<file path="config.mk">
export PLATFORM = asap7
export DESIGN_NAME = i2c_slave
export DESIGN_NICKNAME = d
export VERILOG_FILES = /design/src/rtl/i2c_pkg.sv /design/src/rtl/i2c_bus_sync.sv /design/src/rtl/i2c_slave.sv
export SDC_FILE = /design/constraint.sdc
export NUM_CORES = 1
export LEC_CHECK = 0
export BUFFER_PORTS_ARGS = -buffer_cell BUFx2_ASAP7_75t_R
export CAP_MARGIN = 20
export CORE_AREA = 1.2 1.2 18.3 31.3
export CORNER = WC
export CTS_BUF_LIST = BUFx4_ASAP7_75t_R
export CTS_CLUSTER_DIAMETER = 50
export DETAILED_ROUTE_END_ITERATION = 8
export DIE_AREA = 0 0 19.5 32.5
export GPL_TIMING_DRIVEN = 0
export PLACE_DENSITY_LB_ADDON = 0.05
export SLEW_MARGIN = 40
export SYNTH_ARGS = -nofsm -noshare
export SYNTH_HDL_FRONTEND = slang
export SYNTH_SLANG_ARGS = --single-unit
</file>
<file path="constraint.sdc">
# times in ps, capacitances in fF
create_clock -name clk -period 1530 [get_ports clk]
set_input_delay 153 -clock clk [delete_from_list [all_inputs] [get_ports clk]]
set_output_delay 153 -clock clk [all_outputs]
set_load 1 [all_outputs]
</file>
<file path="src/rtl/i2c_pkg.sv">
// Shared I2C definitions: FSM state names, ACK/NACK bit values and the
// default BME280 device address.
package i2c_pkg;

    localparam logic [6:0] BME280_ADDR = 7'h76;

    localparam logic ACK  = 1'b0;
    localparam logic NACK = 1'b1;

    typedef enum logic [3:0] {
        IDLE,
        ADDR,
        ADDR_ACK,
        REG_PTR,
        REG_PTR_ACK,
        WR_DATA,
        WR_ACK,
        RD_DATA,
        RD_ACK,
        WAIT_STOP
    } i2c_state_t;

endpackage

</file>
<file path="src/rtl/i2c_bus_sync.sv">
// I2C bus front end: synchronizes scl/sda_in into the clk domain and decodes
// SCL edges plus START/STOP conditions.
// Ports:
//   clk, rst      system clock, synchronous active-low reset
//   scl, sda_in   raw bus pins
//   sda_s         synchronized SDA level
//   scl_rise_c    SCL rising edge (combinational, one clk wide)
//   scl_fall_c    SCL falling edge
//   start_c       SDA fell while SCL high
//   stop_c        SDA rose while SCL high
module i2c_bus_sync #(
    parameter int unsigned SYNC_STAGES = 2
) (
    input  logic clk,
    input  logic rst,
    input  logic scl,
    input  logic sda_in,
    output logic sda_s,
    output logic scl_rise_c,
    output logic scl_fall_c,
    output logic start_c,
    output logic stop_c
);

    logic [SYNC_STAGES-1:0] scl_sync;
    logic [SYNC_STAGES-1:0] sda_sync;
    logic                   scl_hist;
    logic                   sda_hist;
    logic                   scl_s;

    // Synchronizer chain plus one history flop; idle bus level is high.
    always_ff @(posedge clk) begin
        if (!rst) begin
            scl_sync <= '1;
            sda_sync <= '1;
            scl_hist <= 1'b1;
            sda_hist <= 1'b1;
        end else begin
            scl_sync <= {scl_sync[SYNC_STAGES-2:0], scl};
            sda_sync <= {sda_sync[SYNC_STAGES-2:0], sda_in};
            scl_hist <= scl_sync[SYNC_STAGES-1];
            sda_hist <= sda_sync[SYNC_STAGES-1];
        end
    end

    assign scl_s = scl_sync[SYNC_STAGES-1];
    assign sda_s = sda_sync[SYNC_STAGES-1];

    assign scl_rise_c = scl_s & ~scl_hist;
    assign scl_fall_c = ~scl_s & scl_hist;
    // SCL must be high on both samples so an SCL edge never reads as START/STOP.
    assign start_c    = scl_s & scl_hist & sda_hist & ~sda_s;
    assign stop_c     = scl_s & scl_hist & ~sda_hist & sda_s;

endmodule

</file>
<file path="src/rtl/i2c_slave.sv">
// Register-mapped I2C target with a byte-wide local register file.
// Ports:
//   clk, rst                 system clock, synchronous active-low reset
//   scl, sda_in              bus pins (sampled on clk)
//   sda_out, tristate        open-drain SDA drive (tristate=1 releases)
//   ext_wr_en/addr/data      application write port
//   ext_rd_addr/ext_rd_data  application read port, 1 clk latency
//   wr_valid/wr_addr/wr_data pulse reporting each bus-master register write
//   busy                     addressed transaction in progress
module i2c_slave
    import i2c_pkg::*;
#(
    parameter logic [6:0]  SLAVE_ADDRESS = BME280_ADDR,
    parameter int unsigned REG_ADDR_W    = 4,
    parameter int unsigned SYNC_STAGES   = 2
) (
    input  logic                  clk,
    input  logic                  rst,
    input  logic                  scl,
    input  logic                  sda_in,
    output logic                  sda_out,
    output logic                  tristate,
    input  logic                  ext_wr_en,
    input  logic [REG_ADDR_W-1:0] ext_wr_addr,
    input  logic [7:0]            ext_wr_data,
    input  logic [REG_ADDR_W-1:0] ext_rd_addr,
    output logic [7:0]            ext_rd_data,
    output logic                  wr_valid,
    output logic [REG_ADDR_W-1:0] wr_addr,
    output logic [7:0]            wr_data,
    output logic                  busy
);

    localparam int unsigned NUM_REGS = 1 << REG_ADDR_W;

    logic sda_s, scl_rise_c, scl_fall_c, start_c, stop_c;

    i2c_bus_sync #(.SYNC_STAGES(SYNC_STAGES)) u_bus_sync (
        .clk        (clk),
        .rst        (rst),
        .scl        (scl),
        .sda_in     (sda_in),
        .sda_s      (sda_s),
        .scl_rise_c (scl_rise_c),
        .scl_fall_c (scl_fall_c),
        .start_c    (start_c),
        .stop_c     (stop_c)
    );

    i2c_state_t            state_q, state_n;
    logic [2:0]            bit_cnt_q, bit_cnt_n;
    logic [7:0]            shift_q, shift_n;
    logic [REG_ADDR_W-1:0] ptr_q, ptr_n;
    logic                  rw_q, rw_n;
    logic                  tristate_n, busy_n, wr_valid_n;
    logic [REG_ADDR_W-1:0] wr_addr_n;
    logic [7:0]            wr_data_n;
    logic                  bus_we_c;
    logic [7:0]            rx_byte_c;
    logic                  byte_done_c;
    logic [REG_ADDR_W-1:0] ptr_inc_c;
    logic [7:0]            regs [NUM_REGS];

    assign rx_byte_c   = {shift_q[6:0], sda_s};
    assign byte_done_c = scl_rise_c && (bit_cnt_q == 3'd7);
    assign ptr_inc_c   = ptr_q + REG_ADDR_W'(1);

    // Next-state and datapath decisions.
    always_comb begin
        state_n    = state_q;
        bit_cnt_n  = bit_cnt_q;
        shift_n    = shift_q;
        ptr_n      = ptr_q;
        rw_n       = rw_q;
        tristate_n = tristate;
        busy_n     = busy;
        wr_valid_n = 1'b0;
        wr_addr_n  = wr_addr;
        wr_data_n  = wr_data;
        bus_we_c   = 1'b0;

        if (start_c) begin
            state_n    = ADDR;
            bit_cnt_n  = 3'd0;
            tristate_n = 1'b1;
        end else if (stop_c) begin
            state_n    = IDLE;
            tristate_n = 1'b1;
            busy_n     = 1'b0;
        end else begin
            case (state_q)
                ADDR, REG_PTR, WR_DATA: begin
                    if (scl_rise_c) begin
                        shift_n   = rx_byte_c;
                        bit_cnt_n = bit_cnt_q + 3'd1;
                    end
                    if (byte_done_c) begin
                        if (state_q == ADDR) begin
                            if (rx_byte_c[7:1] == SLAVE_ADDRESS) begin
                                state_n = ADDR_ACK;
                                rw_n    = rx_byte_c[0];
                                busy_n  = 1'b1;
                            end else begin
                                state_n = WAIT_STOP;
                                busy_n  = 1'b0;
                            end
                        end else if (state_q == REG_PTR) begin
                            ptr_n   = rx_byte_c[REG_ADDR_W-1:0];
                            state_n = REG_PTR_ACK;
                        end else begin
                            bus_we_c   = 1'b1;
                            wr_valid_n = 1'b1;
                            wr_addr_n  = ptr_q;
                            wr_data_n  = rx_byte_c;
                            ptr_n      = ptr_inc_c;
                            state_n    = WR_ACK;
                        end
                    end
                end
                // First fall after the byte starts the ACK, the second ends it.
                ADDR_ACK, REG_PTR_ACK, WR_ACK: begin
                    if (scl_fall_c) begin
                        if (tristate) begin
                            tristate_n = ACK;
                        end else begin
                            tristate_n = 1'b1;
                            bit_cnt_n  = 3'd0;
                            if (state_q != ADDR_ACK) begin
                                state_n = WR_DATA;
                            end else if (!rw_q) begin
                                state_n = REG_PTR;
                            end else begin
                                state_n    = RD_DATA;
                                shift_n    = regs[ptr_q];
                                tristate_n = regs[ptr_q][7];
                            end
                        end
                    end
                end
                // Bit count advances per fall; the 8th fall hands SDA back.
                RD_DATA: begin
                    if (scl_fall_c) begin
                        if (bit_cnt_q == 3'd7) begin
                            tristate_n = 1'b1;
                            bit_cnt_n  = 3'd0;
                            state_n    = RD_ACK;
                        end else begin
                            shift_n    = {shift_q[6:0], 1'b0};
                            bit_cnt_n  = bit_cnt_q + 3'd1;
                            tristate_n = shift_q[6];
                        end
                    end
                end
                // Any fall seen here follows an ACK, since NACK leaves the state.
                RD_ACK: begin
                    if (scl_rise_c) begin
                        if (sda_s == NACK) begin
                            state_n = WAIT_STOP;
                        end else begin
                            ptr_n   = ptr_inc_c;
                            shift_n = regs[ptr_inc_c];
                        end
                    end else if (scl_fall_c) begin
                        state_n    = RD_DATA;
                        bit_cnt_n  = 3'd0;
                        tristate_n = shift_q[7];
                    end
                end
                default: ;
            endcase
        end
    end

    // FSM and output registers; sda_out is 0 whenever SDA is driven.
    always_ff @(posedge clk) begin
        if (!rst) begin
            state_q   <= IDLE;
            bit_cnt_q <= 3'd0;
            shift_q   <= 8'd0;
            ptr_q     <= '0;
            rw_q      <= 1'b0;
            tristate  <= 1'b1;
            sda_out   <= 1'b1;
            busy      <= 1'b0;
            wr_valid  <= 1'b0;
            wr_addr   <= '0;
            wr_data   <= 8'd0;
        end else begin
            state_q   <= state_n;
            bit_cnt_q <= bit_cnt_n;
            shift_q   <= shift_n;
            ptr_q     <= ptr_n;
            rw_q      <= rw_n;
            tristate  <= tristate_n;
            sda_out   <= tristate_n;
            busy      <= busy_n;
            wr_valid  <= wr_valid_n;
            wr_addr   <= wr_addr_n;
            wr_data   <= wr_data_n;
        end
    end

    // Register file; a bus write beats an application write to the same index.
    always_ff @(posedge clk) begin
        if (!rst) begin
            for (int unsigned i = 0; i < NUM_REGS; i++) regs[i] <= 8'd0;
            ext_rd_data <= 8'd0;
        end else begin
            for (int unsigned i = 0; i < NUM_REGS; i++) begin
                if (bus_we_c && (ptr_q == REG_ADDR_W'(i))) begin
                    regs[i] <= rx_byte_c;
                end else if (ext_wr_en && (ext_wr_addr == REG_ADDR_W'(i))) begin
                    regs[i] <= ext_wr_data;
                end
            end
            ext_rd_data <= regs[ext_rd_addr];
        end
    end

endmodule

</file>
### Word level (Yosys, flattened, before mapping)

Memories as Yosys holds them, arrays and structs flattened. A register that Yosys moved wholly into a read port is not among the register bits.
Cells that the tools add are included.

* flip-flop bits (word level): 41
* bits in writable memories: 128
* input port bits: 21
* output and inout port bits: 24
* logic and storage cells: 393
* memories: 1

Memory list
* regs: words 16, bits a word 8, read ports 3, clocked after Yosys merged registers in 2, wr ports 16, RTL line i2c_slave.sv:62 `logic [7:0] regs [NUM_REGS];`

* add/sub/neg operators: 2
* equal/unequal tests: 64
* multiplexer cells: 207
* bitwise gates (word level): 48
* reduce and logical (&&, ||, !) cells: 56

Operators with widths (number)
* 2-to-1 mux 8 bit: 41
* 2-to-1 mux 1 bit: 134
* == test 4 bit (second input constant): 17
* 2-to-1 mux 4 bit: 17
* == test 4 x 3 -> 1 bit (second input constant): 12
* logical AND 1 bit: 33
* OR 1 bit: 32
* one-hot mux 8 bit (4 select lines): 1
* != test 2 bit (second input constant): 14
* 2-to-1 mux 3 bit: 9
* == test 4 x 2 -> 1 bit (second input constant): 6
* AND reduction 8 bit: 3
* != test 4 bit (second input constant): 5
* one-hot mux 4 bit (4 select lines): 1
* == test 4 x 1 -> 1 bit (second input constant): 3
* one-hot mux 3 bit (4 select lines): 1
* AND reduction 12 bit: 1
* AND reduction 6 bit: 2
* inverter 1 bit: 9
* OR reduction 3 bit: 3
* zero test 4 bit: 2
* one-hot mux 4 bit (2 select lines): 1
* nonzero test 2 bit: 4
* bitwise AND 1 bit: 7
* 19 further kinds: 19

### Depth between registers and ports, before layout

Gate-level depths: netlist of run 1.

* depth in word-level cells: 13
* depth in mapped cells: 11
* mapped depth without buffers: 6

### Cells and area by module

From an unflattened synthesis of run 1, not the netlist that was laid out.

* cell total of the unflattened synthesis: 1713
* area total of the unflattened synthesis: 192.981 µm²

By module, submodules not included
* i2c_slave: instances 1, cells an instance 1690, area an instance 189.832 µm², sequential area each 51.030 µm²
* i2c_bus_sync: instances 1, cells an instance 23, area an instance 3.149 µm², sequential area each 1.750 µm²

### Worst setup path after synthesis of run 1

Ideal clock, no wire load.

* path kind: flip-flop to flip-flop
* start point: reg state_q[3]
* end point: mem regs[7][1]
* library setup time: 29.5 ps
* arrival time: 496.9 ps
* required time: 1500.5 ps
* path slack: 1003.6 ps
* stages on the path, launching flop included: 8
* path buffers: 1
* clock period less this slack: 526.4 ps
* cells stage by stage: DFFHQNx1 INVx2 OR4x1 OR4x1 OA211x2 BUFx6f AOI211x1 AO222x2

RTL lines
* start, declared: RTL line i2c_slave.sv:50 `i2c_state_t state_q, state_n;`
* start signal, assigned: RTL line i2c_slave.sv:189 `state_q <= state_n;`
* end, declared: RTL line i2c_slave.sv:62

==> results of run 1 <==
==> layout by cell type (no fill, tap or decap), types with 14 or more instances in the layout <==
cell type,instances
AND2x2,35
AND3x1,71
AND4x1,26
AO21x1,91
AO221x1,44
AO22x1,15
AO32x1,16
AOI22x1,32
BUFx2,224
BUFx3,14
BUFx4,18
DFFHQNx1,181
INVx1,160
NAND2x1,242
NOR2x1,88
OA211x2,231
OA21x2,46
OAI21x1,36
OR3x1,92
OR4x1,18
==> final timing paths <==
path / endpoint / from / slack, ps
max reg2reg: regs[7][1] / state_q[3] / 881
min reg2reg: u_bus_sync.scl_sync[1] / u_bus_sync.scl_sync[0] / 63
min: u_bus_sync.scl_sync[0] / scl / 54
max: regs[7][1] / state_q[3] / 881
==> flip-flops by register name (all words and copies together), names as in the netlist, 3 cells and up, named ones only <==
| register | cells |
|---|---|
| ext_rd_data | 8 |
| regs | 128 |
| bit_cnt_q | 3 |
| ptr_q | 4 |
| wr_addr | 4 |
| state_q | 4 |
| wr_data | 8 |
| shift_q | 8 |
==> layer usage <==
| layer | vias to the layer above | wire length (um) |
|---|---|---|
| M1 | 6076 | - |
| M2 | 10048 | 2520 |
| M3 | 1536 | 4380 |
| M4 | 305 | 726 |
| M5 | 6 | 719 |
| M6 | 0 | 8 |
| M7 | - | 0 |
==> critical path, cell delays in order (launching register included) <==
cell and delay, ps:
DFFHQNx1 121, INVx2 42, OR4x1 100, OR4x1 91
OA211x2 60, BUFx6f 34, AOI211x1 91, AO222x2 77
==> area by class of cell <==
| type | instances | share of cell area |
|---|---|---|
| Timing Repair Buffer | 46 | 0.0167 |
| Multi-Input combinational cell | 1132 | 0.569 |
| Inverter | 165 | 0.0355 |
| Clock buffer | 18 | 0.00894 |
| Sequential cell | 181 | 0.257 |
| Tap cell | 220 | 0.0312 |
| Clock inverter | 14 | 0.00901 |
| Buffer | 199 | 0.0730 |
==> logic make-up after synthesis <==
| logic type | synth area share |
|---|---|
| and+or+nand+nor | 0.276 |
| AOI/OAI and AO/OA | 0.330 |
| buffers and inverters | 0.116 |
| DFF | 0.275 |
| xor gates and xnor gates | 0.00251 |
==> power by group through the flow <==
| stage | clock [mW] | sequential (mW) | combinational, mW |
|---|---|---|---|
| final | 0.0645 | 0.125 | 0.112 |
| after global placement | 0 | 0.130 | 0.108 |
| after detailed placement | 0 | 0.130 | 0.109 |
| after floorplan | 0 | 0.129 | 0.0805 |
| after CTS | 0.0648 | 0.125 | 0.109 |
| after global routing | 0.0681 | 0.126 | 0.114 |
==> metrics.md, run 1 <==
| Metric | Value |
|---|---|
| Final setup vio count | `0` |
| Slew Limit Fails | `0` |
| Antenna viol nets, final | `0` |
| Cell count after placement | `1941` |
| PostCTS Resize Cnt | `0` |
| Design Power | `0.302 mW` |
| Cells after synthesis | `1677` |
| CTS Root Cell | `BUFx4` |
| Sequential cell area | `52.8 um^2` |
| Initial Utilization | `0.380` |
| Synth top cells by count | `242 x NAND2x1, 231 x OA211x2, 181 x BUFx2, 181 x DFFHQNx1, 162 x INVx1` |
| Final hold vios | `0` |
| CTS tree | `done` |
| Nets | `1763` |
| Status | `finished clean` |
| Vias in the first global route | `15092` |
| Routed wire length per instance | `4.23 um` |
| M3 Usage GRT | `0.346` |
| Clock-pin slew on the worst setup and hold paths | `48 ps` |
| # rows | `110` |
| CP arrival | `752 ps` |
| M2 Track Usage GR | `0.276` |
| Pwr Density | `1470 nW/um^2` |
| Worst vdd ir | `roughly 0.5 mV` |
| CP Capture Type | `flop` |
| Cell count of the worst hold path | `2` |
| Initial DRT Pass Iterations | `5` |
| Post-Syn Area | `192 um^2` |
| CP Launch Type | `flop` |
| GP Congestion | `0.702` |
| Min-delay worst type | `input pin to flop` |
| Gr usage total | `0.153` |
| Max clock buf depth | `2` |
| Synth Warn # | `1` |
| R2r worst-path depth | `7` |
| CTS Sinks | `181` |
| Kind of critical path | `flop to flop` |
| Core area | `505 um^2` |
| Vias | `17971` |
| Final period util | `0.424` |
| Die Wd | `19.5 um` |
| Synth unique cells | `40` |
| Clk network pwr share | `0.214` |
| N_diodes | `0` |
| Final Cell Area | `approximately 200 um^2` |
| DR DRC count | `0` |
| Cts hold-fix bufs | `0` |
| DRT Wirelength | `8350 um` |
| Hpwl dp | `about 6400 um` |
| Seq/Total Area, Yosys | `0.275` |
| Switching Share | `0.390` |
| Postcts setup bufs | `0` |
| Multi-input logic area | `117 um^2` |
| Mean Syn Cell Area | `0.114 um^2` |
| Measured slew at the worst slew-check pin | `191 ps` |
| Critical path required time | `1632 ps` |
| Int Pwr | `0.181 mW` |
| GR Util M4 | `0.0348` |
| RSZ-0062 raised after global routing | `false` |
| Placed Area | `between 200 and 250 um^2` |
| Reg power frac | `0.416` |
| Slew headroom | `0.403` |
| Async set-reset flop share out of synthesis | `0` |
| Final setup margin | `between 800 and 900 ps` |
| Minimum clock period | `649 ps` |
| Port buffer count | `40` |
| Vias per std cell | `between 9 and 10` |
| Busiest grt layer | `M3` |
| P_sw | `0.118 mW` |
| Post-synth top area cell | `DFFHQNx1` |
| Top area cells in the synthesized netlist | `DFFHQNx1 27%, OA211x2 14%, NAND2x1 11%` |
| Setup WS pre-CTS | `slightly above 900 ps` |
| Fmax achieved | `1540 MHz` |
| H-tree depth | `4` |
| DR iter-0 viols | `468` |
| Die area | `between 600 and 700 um^2` |
| Fill cells | `2763` |
| GRT overflow | `0` |
| Share of cells above drive strength 1 | `0.356` |
| Syn Nets | `roughly 1700` |
| Die Y | `roughly 33 um` |
| CP max FO | `9` |
| Clock skew | `11.3 ps` |
| Combinational share of power | `0.371` |
| IO Count | `45` |
| CTS buffer count | `17` |
| Most numerous cell in the Yosys netlist | `NAND2x1` |
| Dominant synthesized flop cell | `DFFHQNx1` |
| Yosys reg bits | `181` |
| Worst-skew pair later-pin latency | `128 ps` |
| Worst hold margin | `around 54 ps` |
| MaxCap Viol Count | `0` |
| Final Util | `0.407` |
| Pleak | `2850 nW` |
| Post-synth top area share | `0.275` |
| First-pass GRT wire length | `11100 um` |
| Area Growth Syn to Fin | `7.07%` |
| Largest net degree at the start of global routing | `17` |
| Layout Cells excl Fill | `1975` |
| Setup tns final | `0 ps` |
No activity file was read; power rests on OpenSTA's default activity.
==> inputs of run 2 (changes only) <==
- clock period: 1530 -> 674 ps (I/O delays scaled with it)
==> metrics.md, run 2 (same netlist as run 1, synthesis figures left out) <==
| Metric | Value |
|---|---|
| Status | `finished clean` |
| CP max FO | `9 (unchanged)` |
| Critical path required time | `777 ps (-855 ps)` |
| CP Cell Sequence | `INVx2 -> OR4x1 -> OR4x1 -> OA211x2 -> BUFx6f -> AOI211x1 -> AO222x2` |
| Slew headroom | `0.415 (+0.0117)` |
| Postcts setup bufs | `0 (unchanged)` |
| Largest net degree at the start of global routing | `17 (unchanged)` |
| Crit-path slowest cell | `DFFHQNx1` |
| Crit Reg-Reg Startpoint | `state_q[3]` |
| Minimum clock period | `647 ps (-2.26 ps)` |
| R2r worst-path depth | `7 (unchanged)` |
| Die Y | `32.5 um (unchanged)` |
| CP arrival | `750 ps (about the same)` |
| Area Growth Syn to Fin | `7.22%` |
| N_diodes | `0 (unchanged)` |
| CTS tree | `done` |
| Worst reg2reg endpoint | `regs[7][1]` |
| Hold Path End | `regs[11][3]` |
| CP Launch Type | `flop` |
| Critical path depth in cells | `7 (unchanged)` |
| CP Buf/Inv Count | `2 (unchanged)` |
| RSZ-0062 raised after global routing | `false` |
| Share of cells above drive strength 1 | `0.358 (+0.00146)` |
| Min-delay src | `ext_wr_data[3]` |
| Worst-skew pair later-pin latency | `127 ps (about the same)` |
| Gr usage total | `0.153 (about the same)` |
| Max reg flops | `128 (unchanged)` |
| R2r setup slk | `27 ps (-854 ps)` |
| Final hold vios | `0 (unchanged)` |
| IO Count | `45 (unchanged)` |
| MaxCap Viol Count | `0 (unchanged)` |
| Initial DRT Pass Iterations | `4 (-1)` |
| Port buffer count | `40 (unchanged)` |
| Vias per std cell | `8.99 (-1.2%)` |
| H-tree depth | `4 (unchanged)` |
| Cell count of the worst hold path | `3 (+1)` |
| Routed wire length per instance | `4.21 um (-0.30%)` |
| Vias in the first global route | `15111 (+0.13%)` |
| CP Capture Type | `flop` |
| Nets | `1767 (+0.23%)` |
| Worst vdd ir | `1.17 mV (+130%)` |
| CTS buffer count | `17 (unchanged)` |
| Min-delay worst type | `input pin to flop` |
| Pleak | `2850 nW (+0.13%)` |
| Core area | `505 um^2 (unchanged)` |
| Kind of critical path | `flop to flop` |
| Fmax achieved | `1550 MHz (+0.35%)` |
| # rows | `110 (unchanged)` |
| Final period util | `0.960 (+0.536)` |
| Antenna viol nets, final | `0 (unchanged)` |
| Clock skew | `10.8 ps (-0.495 ps)` |
| Most used cell along the critical path | `OR4x1` |
| Die Wd | `19.5 um (unchanged)` |
| First-pass GRT wire length | `11100 um (about the same)` |
| Final setup vio count | `0 (unchanged)` |
| Clock-pin slew on the worst setup and hold paths | `50 ps (+2 ps)` |
| Pwr Density | `3320 nW/um^2 (+130%)` |
| GRT overflow | `0 (unchanged)` |
| Vias | `17787 (-1.0%)` |
| GP Congestion | `0.702 (unchanged)` |
| Commonest non-fill, non-tap cells in the layout | `242 x NAND2x1, 231 x OA211x2, 228 x BUFx2` |
| PostCTS Resize Cnt | `0 (unchanged)` |
| Max clock buf depth | `2 (unchanged)` |
| Hpwl dp | `6420 um (unchanged)` |
| Setup tns final | `0 ps (unchanged)` |
| CTS Sinks | `181 (unchanged)` |
| Cts hold-fix bufs | `4 (+4)` |
| DR DRC count | `0 (unchanged)` |
| Initial Utilization | `0.380 (unchanged)` |
| Design Power | `0.682 mW (+130%)` |
| CP delay by family, top | `compound AO/OA/AOI/OAI gates` |
| Slew Limit Fails | `0 (unchanged)` |
| CTS Root Cell | `BUFx4` |
| Measured slew at the worst slew-check pin | `187 ps (-3.76 ps)` |
| DR iter-0 viols | `486 (+3.8%)` |
| DRT Wirelength | `8340 um (about the same)` |
| Die area | `634 um^2 (unchanged)` |
| Most flop-heavy register | `regs` |
| Most common cell after layout, fill and taps aside | `NAND2x1` |
| Critical Path Max Stage Delay | `120 ps (about the same)` |
==> run 2: changes by cell type in the layout (fill, tap and decap cells not counted), sizes merged <==
cell	before	now
BUF	263	267
==> run 2: worst min-delay path, stage by stage <==
cell,delay [ps]
BUFx2,37
AND4x1,31
AO221x1,32
==> run 2: how the worst max path moves through the flow <==
stage	from	end
after floorplan	state_q[3]	regs[7][1]
after global placement	state_q[3]	regs[7][1]
after detailed placement	state_q[3]	regs[7][1]
after CTS	state_q[3]	regs[7][1]
after global routing	state_q[3]	regs[7][1]
final	state_q[3]	regs[7][1]
==> run 2: metrics by stage <==
stage          utilization  instance area (um^2)  instances  hold slack, ps  setup slack, ps
4_1_cts              0.407                   206       1977            12.3             40.1
3_5_place_dp         0.399                   202       1941            68.7             50.5
2_1_floorplan            -                   192       1677            64.5              148
6_report             0.407                   206       1979            13.1             26.8
5_1_grt              0.407                   206       1979            3.95             21.1
3_3_place_gp         0.398                   201       1937            68.5             47.3
==> run 2: metal layers <==
layer	track usage	wire length, um
M6	0	6
M5	0.0840	701
M3	0.346	4400
M4	0.0348	691
M2	0.276	2540
M7	0	0
==> run 2: power by group <==
| part | total (mW) | switching (mW) | internal (mW) |
|---|---|---|---|
| Clock | 0.147 | 0.100 | 0.0468 |
| Sequential | 0.284 | 0.0120 | 0.272 |
| Combinational | 0.251 | 0.155 | 0.0934 |
| Total | 0.682 | 0.268 | 0.412 |
==> run 2: cell type report <==
cell class	count	area, um^2
clock buffers	18	1.84
well taps	220	6.42
fillers	2766	299
multi-input cells	1132	117
inverters	165	7.30
clock inverters	14	1.85
plain buffers	199	15.0
repair buffers	50	3.72
flip-flops and latches	181	52.8
==> inputs of run 3 (changes only) <==
- CORE_AREA: 1.2 1.2 18.3 31.3 -> 1.2 1.2 18.4 31.4
- DIE_AREA: 0 0 19.5 32.5 -> 0 0 19.6 32.6
- SYNTH_HIERARCHICAL: not set -> 1
- SYNTH_MINIMUM_KEEP_SIZE: not set -> 0
==> metrics.md, run 3 <==
| Metric | Value |
|---|---|
| Hpwl dp | `6370 um (-0.84%)` |
| Area Growth Syn to Fin | `7.94%` |
| Syn Nets | `1734 (+2.1%)` |
| Switching Share | `0.400 (+0.00787)` |
| Synth unique cells | `40 (unchanged)` |
| Yosys reg bits | `181 (unchanged)` |
| GRT overflow | `0 (unchanged)` |
| Top area cells in the synthesized netlist | `DFFHQNx1 27%, OA211x2 14%, NAND2x1 11%` |
| P_sw | `0.304 mW (+14%)` |
| CTS tree | `done` |
| Worst vdd ir | `1.41 mV (+20%)` |
| Int Pwr | `0.453 mW (+10%)` |
| CTS buffer count | `17 (unchanged)` |
| Pleak | `2900 nW (+1.5%)` |
| Max reg flops | `128 (unchanged)` |
| Combinational share of power | `0.402 (+0.034)` |
| Final Util | `0.406 (-0.00130)` |
| Worst hold margin | `12.2 ps (-0.904 ps)` |
| R2r worst-path depth | `10 (+3)` |
| Crit Reg-Reg Startpoint | `u_bus_sync/scl_sync[1]` |
| Clock-pin slew on the worst setup and hold paths | `51 ps (about the same)` |
| Multi-input logic area | `116 um^2 (-0.67%)` |
| Setup tns final | `0 ps (unchanged)` |
| Most numerous cell in the Yosys netlist | `NAND2x1` |
| MaxCap Viol Count | `0 (unchanged)` |
| Routed wire length per instance | `4.03 um (-4.2%)` |
| CP arrival | `756 ps (+6 ps)` |
| Post-Syn Area | `193 um^2 (+0.55%)` |
| DR DRC count | `0 (unchanged)` |
| Mean Syn Cell Area | `0.113 um^2 (-1.6%)` |
| Fill cells | `2781 (+0.54%)` |
| Kind of critical path | `flop to flop` |
| Setup crit end | `regs[14][4]` |
| Measured slew at the worst slew-check pin | `168 ps (-18.8 ps)` |
| Initial DRT Pass Iterations | `5 (+1)` |
| Worst-skew pair later-pin latency | `130 ps (+3 ps)` |
| Cells after synthesis | `1713 (+2.1%)` |
| CTS Root Cell | `BUFx4` |
| Most common cell after layout, fill and taps aside | `NAND2x1` |
| Slew headroom | `0.474 (+0.0588)` |
| First-pass GRT wire length | `10900 um (-1.6%)` |
| Seq/Total Area, Yosys | `0.273 (-0.00150)` |
| Port buffer count | `41 (+2.5%)` |
| CP Capture Type | `flop` |
| Pwr Density | `3650 nW/um^2 (+10%)` |
| Clock skew | `10.9 ps (+0.0849 ps)` |
| R2r setup slk | `44 ps (+17 ps)` |
| H-tree depth | `4 (unchanged)` |
| Final setup vio count | `0 (unchanged)` |
| Nets | `1807 (+2.3%)` |
| Antenna viol nets, final | `0 (unchanged)` |
| Post-synth top area share | `0.273 (-0.00150)` |
| DRT Wirelength | `8150 um (-2.2%)` |
| WL M2 | `2590 um (+2.0%)` |
| Slew Limit Fails | `0 (unchanged)` |
| Vias in the first global route | `14933 (-1.2%)` |
| Synth Warn # | `33 (+32)` |
| DR iter-0 viols | `459 (-5.6%)` |
| Initial Utilization | `0.376 (-0.00375)` |
| Setup crit start | `u_bus_sync/scl_sync[1]` |
| CP Launch Type | `flop` |
| Async set-reset flop share out of synthesis | `0 (unchanged)` |
| Final setup margin | `43.5 ps (+16.7 ps)` |
| RSZ-0062 raised after global routing | `false` |
| Sequential cell area | `52.8 um^2 (unchanged)` |
| Cell count of the worst hold path | `3 (unchanged)` |
| WL M3 | `4280 um (-2.8%)` |
| Minimum clock period | `630 ps (-16.7 ps)` |
| GP Congestion | `0.667 (-5.0%)` |
| Synth top cells by count | `235 x NAND2x1, 230 x OA211x2, 185 x INVx1` |
| Fmax achieved | `1590 MHz (+2.7%)` |
| Vias | `17798 (+0.062%)` |
| N_diodes | `0 (unchanged)` |
| IO Count | `45 (unchanged)` |
| CP max FO | `9 (unchanged)` |
| Gr usage total | `0.149 (-0.00371)` |
| Most flop-heavy register | `regs` |
| CTS Sinks | `181 (unchanged)` |
| Final hold vios | `0 (unchanged)` |
| Worst reg2reg endpoint | `regs[14][4]` |
| Clk network pwr share | `0.207 (-0.009)` |
| Die Y | `32.6 um (+0.31%)` |
| Max clock buf depth | `2 (unchanged)` |
| Largest net degree at the start of global routing | `19 (+2)` |
| Dominant synthesized flop cell | `DFFHQNx1` |
| PostCTS Resize Cnt | `0 (unchanged)` |
| Die area | `639 um^2 (+0.82%)` |
| Share of cells above drive strength 1 | `0.351 (-0.00628)` |
| M4 WL | `673 um (-2.6%)` |
| Status | `finished clean` |
| # rows | `111 (+0.91%)` |
| Commonest non-fill, non-tap cells in the layout | `235 x NAND2x1, 230 x OA211x2, 200 x BUFx2` |
| Final period util | `0.935 (-0.0248)` |
| Core area | `513 um^2 (+1.5%)` |
| Post-synth top area cell | `DFFHQNx1` |
| Critical path required time | `799 ps (+22 ps)` |
| Vias per std cell | `8.81 (-2.0%)` |
| Reg power frac | `0.392 (-0.024)` |
| Die Wd | `19.6 um (+0.51%)` |
| Min-delay worst type | `input pin to flop` |
| Setup WS pre-CTS | `70.5 ps (+19.9 ps)` |
==> run 3: cell types whose count changed after synthesis, sizes merged, moves of 11 or more <==
| cell | change |
|---|---|
| AOI22 | -22 |
| AO22 | +47 |
| OAI21 | -14 |
| AND4 | -17 |
| AND3 | -11 |
| AO21 | +74 |
| INV | +22 |
| AO221 | -41 |
| OR3 | +14 |
| NOR2 | -11 |
==> run 3: what timing repair did <==
item	in CTS	in global routing
hold buffers	8	5
setup buffers	0	0
hold endpoints to repair	6	8
==> run 3: metrics by stage <==
step / power, mW / instances / instance area (um^2)
floorplan: 0.532 / 1713 / 193
CTS: 0.756 / 2016 / 208
global placement: 0.607 / 1976 / 202
global route: 0.779 / 2021 / 208
finish: 0.760 / 2021 / 208
detailed placement: 0.607 / 1976 / 202
==> run 3: how the worst min path moves through the flow <==
stage | startpoint | end | slack [ps]
final | ext_wr_data[4] | regs[2][4] | 12
after global routing | ext_wr_data[0] | regs[8][0] | 0.3
after CTS | ext_wr_data[7] | regs[0][7] | 2
after detailed placement | u_bus_sync/scl_sync[0] | u_bus_sync/scl_sync[1] | 69
after global placement | u_bus_sync/scl_sync[0] | u_bus_sync/scl_sync[1] | 69
after floorplan | u_bus_sync/scl_sync[0] | u_bus_sync/scl_sync[1] | 67
==> run 3: metal layers <==
layer,share of wire,vias up,track usage
M5,0.075,4,0.0754
M6,0.00025,0,0
M7,0,-,0
M3,0.52,1470,0.332
M2,0.32,9918,0.283
M1,-,6163,-
M4,0.083,243,0.0332
==> run 3: area by class of cell <==
type,count,share of cell area
clock inverters,15,0.0153
repair buffers,54,0.0189
inverters,187,0.0398
flip-flops and latches,181,0.253
well taps,222,0.0311
plain buffers,197,0.0760
clock buffers,17,0.00833
multi-input cells,1148,0.557
==> run 3: power by group through the flow <==
stage | logic [mW] | registers, mW | clock network (mW)
finish | 0.305 | 0.298 | 0.157
floorplan | 0.228 | 0.304 | 0
detailed placement | 0.298 | 0.309 | 0
global placement | 0.298 | 0.309 | 0
global route | 0.313 | 0.299 | 0.167
CTS | 0.300 | 0.298 | 0.158
==> run 3: logic make-up (layout without fill, tap and decap cells) <==
kind of cell / count (synthesis) / after routing / synth area share
AO/OA/AOI/OAI: 584 / 584 / 0.339
flip-flops: 181 / 181 / 0.273
buffers and inverters: 384 / 470 / 0.125
AND/OR/NAND/NOR: 560 / 560 / 0.259
XOR/XNOR: 4 / 4 / 0.00332
==> run 3: worst max-delay path, cell delays in order, from the launching register on <==
cell and delay [ps]:
DFFHQNx1 119, NOR2x2 28, AND3x2 31, BUFx2 41, NOR2x1 28, NAND2x1 31, OR4x1 62, BUFx3 43
OAI21x1 70, NOR2x1 83, AO222x2 83
